===== config.mk =====
export PLATFORM = ihp-sg13g2
export DESIGN_NAME = mxrv_trap_ctrl
export DESIGN_NICKNAME = d
export VERILOG_FILES = /design/src/rtl/mxrv_trap_ctrl.sv
export SDC_FILE = /design/constraint.sdc
export NUM_CORES = 1
export LEC_CHECK = 0
export CAP_MARGIN = 20
export CORE_MARGIN = 35
export CORE_UTILIZATION = 61
export CTS_CLUSTER_SIZE = 7
export DETAILED_ROUTE_END_ITERATION = 8
export DONT_BUFFER_PORTS = 1
export PLACE_DENSITY_LB_ADDON = 0.3
export SLEW_MARGIN = 20
export SYNTH_ARGS = -nofsm -noshare
export SYNTH_HDL_FRONTEND = slang
export SYNTH_SLANG_ARGS = --single-unit

===== constraint.sdc =====
create_clock -name clk -period 1.15 [get_ports clk]
set_input_delay 0.23 -clock clk [delete_from_list [all_inputs] [get_ports clk]]
set_output_delay 0.23 -clock clk [all_outputs]
set_load 0.05 [all_outputs]

===== src/rtl/mxrv_trap_ctrl.sv =====
// mxrv_trap_ctrl
// Trap and CSR-port controller for the mxrv core.
//
// This block owns the single CSR register-file port. The execute stage uses
// it while the block is idle. An internal sequencer takes the port for the
// ecall, machine-external-interrupt and mret sequences. The sequencer saves
// or restores mepc, mcause and mstatus, freezes the PC with hold_flag_o and
// redirects fetch with jump_flag_o / jump_addr_o.
//
// Ports
//   clk, rst                  : clock and synchronous active-high reset
//   ex_csr_req_i/we_i/addr_i/wdata_i : CSR access request from execute
//   ex_csr_gnt_o              : execute access performed this cycle
//   ex_csr_rdata_o            : read data (same as csr_rdata_i)
//   ecall_i, mret_i           : one-cycle retire pulses
//   irq_i                     : level-sensitive machine external interrupt
//   inst_addr_i               : PC of the instruction in execute
//   csr_addr_o/we_o/wdata_o   : CSR register-file port
//   csr_rdata_i               : combinational read of csr_addr_o
//   hold_flag_o, jump_flag_o, jump_addr_o : PC register control
module mxrv_trap_ctrl #(
  parameter logic [31:0] ECALL_CAUSE = 32'h0000_000B,
  parameter logic [31:0] IRQ_CAUSE   = 32'h8000_000B
) (
  input  logic        clk,
  input  logic        rst,
  input  logic        ex_csr_req_i,
  input  logic        ex_csr_we_i,
  input  logic [11:0] ex_csr_addr_i,
  input  logic [31:0] ex_csr_wdata_i,
  output logic        ex_csr_gnt_o,
  output logic [31:0] ex_csr_rdata_o,
  input  logic        ecall_i,
  input  logic        mret_i,
  input  logic        irq_i,
  input  logic [31:0] inst_addr_i,
  output logic [11:0] csr_addr_o,
  output logic        csr_we_o,
  output logic [31:0] csr_wdata_o,
  input  logic [31:0] csr_rdata_i,
  output logic        hold_flag_o,
  output logic        jump_flag_o,
  output logic [31:0] jump_addr_o
);

  localparam logic [11:0] CSR_MSTATUS = 12'h300;
  localparam logic [11:0] CSR_MTVEC   = 12'h305;
  localparam logic [11:0] CSR_MEPC    = 12'h341;
  localparam logic [11:0] CSR_MCAUSE  = 12'h342;

  typedef enum logic [3:0] {
    IDLE, T_RD_MST, T_WR_EPC, T_WR_CAUSE, T_WR_MST, T_RD_VEC,
    R_RD_EPC, R_RD_MST, R_WR_MST, JUMP
  } state_t;

  state_t      state_q, state_d;
  logic        mie_q;
  logic [31:0] cause_q, epc_q, tgt_q, mst_q;
  logic        hold_q, jump_q;

  logic ecall_acc, mret_acc, irq_acc;

  // Event acceptance in IDLE. An interrupt never steals a cycle in which
  // execute is using the port, so the ex access always completes first.
  always_comb begin
    ecall_acc = 1'b0;
    mret_acc  = 1'b0;
    irq_acc   = 1'b0;
    if (state_q == IDLE) begin
      ecall_acc = ecall_i;
      mret_acc  = !ecall_i && mret_i;
      irq_acc   = !ecall_i && !mret_i && irq_i && mie_q && !ex_csr_req_i;
    end
  end

  always_comb begin
    state_d = state_q;
    case (state_q)
      IDLE: begin
        if (ecall_acc || irq_acc) state_d = T_RD_MST;
        else if (mret_acc)        state_d = R_RD_EPC;
      end
      T_RD_MST:   state_d = T_WR_EPC;
      T_WR_EPC:   state_d = T_WR_CAUSE;
      T_WR_CAUSE: state_d = T_WR_MST;
      T_WR_MST:   state_d = T_RD_VEC;
      T_RD_VEC:   state_d = JUMP;
      R_RD_EPC:   state_d = R_RD_MST;
      R_RD_MST:   state_d = R_WR_MST;
      R_WR_MST:   state_d = JUMP;
      default:    state_d = IDLE;
    endcase
  end

  // CSR port multiplexer: execute in IDLE, sequencer everywhere else.
  always_comb begin
    csr_addr_o   = 12'h000;
    csr_we_o     = 1'b0;
    csr_wdata_o  = 32'h0;
    ex_csr_gnt_o = 1'b0;
    case (state_q)
      IDLE: begin
        csr_addr_o  = ex_csr_addr_i;
        csr_wdata_o = ex_csr_wdata_i;
        // An ecall/mret retiring this cycle owns the next cycles; the
        // coinciding ex access is dropped rather than half-performed.
        if (!(ecall_acc || mret_acc)) begin
          csr_we_o     = ex_csr_req_i && ex_csr_we_i;
          ex_csr_gnt_o = ex_csr_req_i;
        end
      end
      T_RD_MST: csr_addr_o = CSR_MSTATUS;
      T_WR_EPC: begin
        csr_addr_o  = CSR_MEPC;
        csr_we_o    = 1'b1;
        csr_wdata_o = epc_q;
      end
      T_WR_CAUSE: begin
        csr_addr_o  = CSR_MCAUSE;
        csr_we_o    = 1'b1;
        csr_wdata_o = cause_q;
      end
      T_WR_MST: begin
        // MPIE <- MIE, MIE <- 0
        csr_addr_o  = CSR_MSTATUS;
        csr_we_o    = 1'b1;
        csr_wdata_o = {mst_q[31:8], mst_q[3], mst_q[6:4], 1'b0, mst_q[2:0]};
      end
      T_RD_VEC: csr_addr_o = CSR_MTVEC;
      R_RD_EPC: csr_addr_o = CSR_MEPC;
      R_RD_MST: csr_addr_o = CSR_MSTATUS;
      R_WR_MST: begin
        // MIE <- MPIE, MPIE <- 1
        csr_addr_o  = CSR_MSTATUS;
        csr_we_o    = 1'b1;
        csr_wdata_o = {mst_q[31:8], 1'b1, mst_q[6:4], mst_q[7], mst_q[2:0]};
      end
      default: ;
    endcase
    // Reset aborts a sequence without letting the pending write commit.
    if (rst) begin
      csr_we_o     = 1'b0;
      ex_csr_gnt_o = 1'b0;
    end
  end

  always_ff @(posedge clk) begin
    if (rst) begin
      state_q <= IDLE;
      mie_q   <= 1'b0;
      cause_q <= 32'h0;
      epc_q   <= 32'h0;
      tgt_q   <= 32'h0;
      mst_q   <= 32'h0;
      hold_q  <= 1'b0;
      jump_q  <= 1'b0;
    end else begin
      state_q <= state_d;
      hold_q  <= (state_d != IDLE) && (state_d != JUMP);
      jump_q  <= (state_d == JUMP);
      if (ecall_acc) begin
        cause_q <= ECALL_CAUSE;
        epc_q   <= inst_addr_i;
      end else if (irq_acc) begin
        cause_q <= IRQ_CAUSE;
        epc_q   <= inst_addr_i;
      end
      case (state_q)
        T_RD_MST, R_RD_MST: mst_q <= csr_rdata_i;
        T_RD_VEC:           tgt_q <= csr_rdata_i & ~32'h3;
        R_RD_EPC:           tgt_q <= csr_rdata_i;
        default: ;
      endcase
      // Shadow of mstatus.MIE, fed by whichever master wrote mstatus.
      if (csr_we_o && (csr_addr_o == CSR_MSTATUS)) mie_q <= csr_wdata_o[3];
    end
  end

  assign hold_flag_o    = hold_q;
  assign jump_flag_o    = jump_q;
  assign jump_addr_o    = tgt_q;
  assign ex_csr_rdata_o = csr_rdata_i;

endmodule


Word level (Yosys, flattened, before mapping):

Cells that the tools add are included.

* reductions and logical operators: 23
* multiplexer cells: 19
* equality and inequality tests: 11

Operators by type and width (count)
* case mux 32 bit (5 select lines): 1
* 2-to-1 mux 32 bit: 2
* case mux 32 bit (2 select lines): 1
* case mux 12 bit (5 select lines): 1
* case mux 4 bit (8 select lines): 1
* equality test 4 x 3 -> 1 bit, second input constant: 4
* 2-to-1 mux 4 bit: 4
* equality test 12 x 10 -> 1 bit, second input constant: 1
* equality test 4 x 2 -> 1 bit, second input constant: 2
* equality test 4 bit, second input constant: 2
* logical AND 1 bit: 8
* 2-to-1 mux 1 bit: 8
* OR reduction 2 bit: 4
* OR reduction 4 bit: 2
* equality test 4 x 1 -> 1 bit, second input constant: 1
* logical NOT 4 bit: 1
* != test 4 bit, second input constant: 1
* nonzero test 2 bit: 2
* nonzero test 4 bit: 1
* logical NOT 1 bit: 3
* logical OR 1 bit: 2
* case mux 1 bit (2 select lines): 1

* logic and storage cells: 62
* register bits: 107
* input port bits: 115

Depth between registers and ports, before layout:

* depth after elaboration: 11
* mapped depth: 8
* gate-level depth less buffers: 5

Worst setup path after synthesis:

No wires, ideal clock.

* kind: reg-to-output
* from: register state_q[3]
* to: output port ex_csr_gnt_o
* path slack: -0.294 ns
* arrival: 1.214 ns
* path buffers: 2
* cell stages (with the launch flop): 6
* cell sequence: dfrbpq_1 -> buf_8 -> nor4_2 -> buf_4 -> inv_4 -> nor4_1

* cells in the longest elaborated chain, start to end: 6
* elaborated cells between the ends (all ways): 7

RTL lines
* start: declaration: RTL line 56 `state_t state_q, state_d;`
* start signal: assignment: RTL line 158 `state_q <= state_d;`
* logical NOT 4 bit *: RTL line 69, 101
* 2-to-1 mux 1 bit: RTL line 69 `if (state_q == IDLE) begin`
* logical OR 1 bit: RTL line 107 `if (!(ecall_acc || mret_acc)) begin`
* 2-to-1 mux 1 bit: RTL line 107
* 2-to-1 mux 1 bit *: RTL line 101 `case (state_q)`
* 2-to-1 mux 1 bit *: RTL line 141 `if (rst) begin`
* end: declaration: RTL line 31 `output logic ex_csr_gnt_o,`

Every way passes the cells marked *; elsewhere a longest branch is shown, timed or not.

Worst setup path after layout:

* from: register state_q[1]
* to: output port csr_wdata_o[31]

* cells in the longest elaborated chain, start to end: 2
* elaborated cells between the ends (all ways): 6

RTL lines
* equality test 4 bit, or another cell as far along: RTL line 101
* case mux 32 bit (5 select lines) *: RTL line 101
* end: declaration: RTL line 39 `output logic [31:0] csr_wdata_o,`

Marked as above.

==> flow_metrics.tcl <==
set metrics [dict create \
    ys_types 28 \
    critPathLaunchType "flip-flop" \
    fmax_mhz 597.0 \
    antenna_cells 0 \
    violations "negative hold slack, max-fanout violations, negative setup slack" \
    initial_core_util_pct 63.64 \
    fp.coreArea_sq_um 16110 \
    taps 0 \
    hold_class "in -> reg" \
    grt_pass1_wl_um 49910 \
    synth_seq_area_share_pct 50.19 \
    swShare_pct 32.29 \
    clock_latency_ns 0.35 \
    drt_iter0_drc 836 \
    portBuffers 0 \
    cts-buffers-inserted 17 \
    ff2ff_setup_slack_ns -0.21 \
    fin_crit_ns 1.675 \
    setup_ws_ns -0.5252 \
    r2r-end "epc_q[11]$_SDFFE_PP0P_" \
    wl_metal4_um 7176 \
    status "complete, but fails checks" \
    metal3_usage_pct 16.03 \
    rows 33 \
    cts_tree "done" \
    path_class "reg -> out" \
    hold_ws_ns -0.04676 \
    p_seq_share_pct 44.7 \
    grt_max_degree 107 \
    dr.pass1.iters 5 \
    dpl.hpwl_um 24130 \
    wl_per_cell_um 44.31 \
    finalHoldViolCount 31 \
    root_buffer "buf_4" \
    ant_nets 0 \
    clockBufferDepth 2 \
    final_cells 926 \
    critical_path.endpoint_type "output pin" \
    route.detailed.drc 0 \
    avgSynthCellArea_sq_um 15.05 \
    power_frac_comb_pct 39.2 \
    reg2regPathDepth 9 \
    antenna_found_initial 0 \
    rsz0062_at_grt "yes" \
    yosys.area.top_type_share_pct 50.19 \
    cts_num_sinks 105 \
    crit_chain "nor4_2 > buf_1 > buf_8 > buf_8 > a22oi_1 > nand2_1 > buf_8" \
    grt_pass1_vias 5896 \
    critPathMaxStageDelay_ns 0.23 \
    peakVddDrop_mv 17.65 \
    pin_count 227 \
    yosysTopAreaCell "dfrbpq_1" \
    die-height_um 199.6 \
    p_int_mw 8.868 \
    power.density_nw_per_um2 878.7 \
    hp-start "rst" \
    synth_ff_type "dfrbpq_1" \
    p_switching_mw 4.230 \
    cp_data_arrival_time_ns 1.45 \
    required_ns 0.92 \
    metal3_length_um 15540 \
    crit_fanout 8 \
    crit_path_frequent_cell "buf_8" \
    metal2_usage_pct 29.37 \
    area_delta_synth_final_pct 45.42 \
    drt_wl_total_um 41030 \
    setup_violations 147 \
    crit_family "buffers and inverters" \
    min_period_over_period_pct 145.7 \
    fin_worst_skew_ns 0.01520 \
    metal2Wirelength_um 18160 \
    synth_seq_cells 105 \
    syn_area_sq_um 10250 \
    critical_path.slowest_cell "dfrbpq_2" \
    ys_top_cells_by_area "dfrbpq_1 50%, nand2_1 16%, a21oi_1 6.8%" \
    worstReg2RegStart "state_q[1]$_SDFF_PP0_" \
    htree_levels 4 \
    power.leakage_nw 263.7 \
    nets 1036 \
    crit_end "csr_wdata_o[31]" \
    viasPerCell 7.135 \
    cp.buffers_inverters 4 \
    fin_setup_tns_ns -29.63 \
    metal4_usage_pct 2.964 \
    layout-drive-gt1-share_pct 35.53 \
    crit_start "state_q[1]$_SDFF_PP0_" \
    clkTransAtPathRegs_ns 0.05 \
    via_count 6607 \
    place_congestion 0.5646 \
    slew_viol_final 0 \
    slew_headroom_pct 89.08 \
    overflow 0 \
    synth_warnings 1 \
    syn_inst 681 \
    die_x_um 199.6 \
    tightest_slew_ns 0.2739 \
    dp.cells 809 \
    grt_usage_pct 11.65 \
    fill_cells 318 \
    die-area_sq_um 39850 \
    drv_fanout 1 \
    cp_num_cells 7 \
    max_cap_viol_count 0 \
    grt_busiest_layer "Metal2" \
    p_clk_share_pct 16.0 \
]
## worst min-delay path by stage
stage	endpoint	slack (ns)	cells past startpoint
final	mst_q[1]$_SDFFE_PP0P_	-0.05	1
after global routing	mst_q[28]$_SDFFE_PP0P_	0.003	2
after CTS	mst_q[28]$_SDFFE_PP0P_	0.0008	2
after detailed placement	cause_q[31]$_SDFFE_PP0P_	0.28	2
after global placement	cause_q[31]$_SDFFE_PP0P_	0.28	2
after floorplan	cause_q[31]$_SDFFE_PP0P_	0.26	2
## layout make-up
| class | instances | area [sq um] | share of cell area, % |
|---|---|---|---|
| flip-flops and latches | 105 | 5151 | 34.56 |
| multi-input cells | 477 | 4821 | 32.34 |
| repair buffers | 202 | 3661 | 24.56 |
| tie cells | 105 | 762.0 | 5.113 |
| clock buffers | 17 | 391.9 | 2.629 |
| inverters | 13 | 79.83 | 0.5356 |
| clock inverters | 7 | 38.10 | 0.2556 |
## synthesized netlist by cell type (2+ instances only)
library cell / number
buf_4: 6
a21oi_1: 77
nand2_1: 228
inv_1: 12
nor2_2: 2
and2_1: 13
nor3_1: 8
nor2b_1: 9
nand2_2: 30
xor2_1: 2
buf_2: 22
nor2_1: 11
a21oi_2: 30
nand2b_1: 6
o21ai_1: 9
buf_1: 53
a22oi_1: 39
dfrbpq_1: 105
buf_8: 4
mux2_1: 3
nor4_1: 5
## through the flow
stage                     power [mW]  cell area [sq um]  util (%)  setup slack [ns]
after floorplan                8.156              11140         -         -0.006697
after global placement         9.331              11960     74.26          0.007530
after detailed placement       9.440              11960     74.26          -0.09844
after CTS                      12.21              14280     88.69           -0.3634
after global routing           13.35              14910     92.54           -0.5763
final                          13.10              14910     92.54           -0.5252
## flip-flops by register name, indices dropped and copies added (netlist names)
register / count
jump_addr_o: 32
cause_q: 2
hold_flag_o: 1
mst_q: 32
epc_q: 32
mie_q: 1
jump_flag_o: 1
state_q: 4
## logic make-up after synthesis
logic type / share of synthesized area, %
buffers and inverters: 8.215
AO/OA/AOI/OAI: 16.11
multiplexers: 0.5311
AND/OR/NAND/NOR: 24.45
other: 0.07082
flip-flops: 50.19
XOR/XNOR: 0.4249
## per-layer routing
layer   share of wire, %  vias to the layer above
Metal3                38                      703
Metal5              0.38                        -
Metal1                 -                     2665
Metal4                17                       22
Metal2                44                     3217
## cell usage in the layout, fill, tap and decap left out, types with 4 or more instances in the layout
| master | n |
|---|---|
| a21oi_1 | 52 |
| a21oi_2 | 55 |
| a22oi_1 | 39 |
| and2_1 | 8 |
| and2_2 | 5 |
| buf_1 | 31 |
| buf_16 | 10 |
| buf_2 | 17 |
| buf_4 | 10 |
| buf_8 | 84 |
| dfrbpq_1 | 101 |
| dfrbpq_2 | 4 |
| dlygate4sd3_1 | 67 |
| inv_1 | 17 |
| nand2_1 | 136 |
| nand2_2 | 122 |
| nand2b_1 | 5 |
| nor2_1 | 5 |
| nor2_2 | 8 |
| nor2b_1 | 6 |
| nor3_2 | 5 |
| nor4_1 | 4 |
| o21ai_1 | 9 |
| tiehi | 105 |
## repair_timing
action / 4_1_cts / 5_1_grt
setup buffers: 24 / 12
endpoints found under the setup margin: 103 / 148
gates resized for setup: 114 / 87
hold endpoints to repair: 77 / 7
pin swaps: 93 / 43
hold buffers: 60 / 7
## power groups by stage
stage / clock [mW] / combinational [mW] / sequential (mW)
2_1_floorplan: 0 / 2.40 / 5.76
3_3_place_gp: 0 / 3.50 / 5.83
3_5_place_dp: 0 / 3.59 / 5.85
4_1_cts: 2.01 / 4.38 / 5.81
5_1_grt: 2.19 / 5.29 / 5.87
6_report: 2.10 / 5.14 / 5.86
Note: power is estimated with default switching activity, not from simulation.
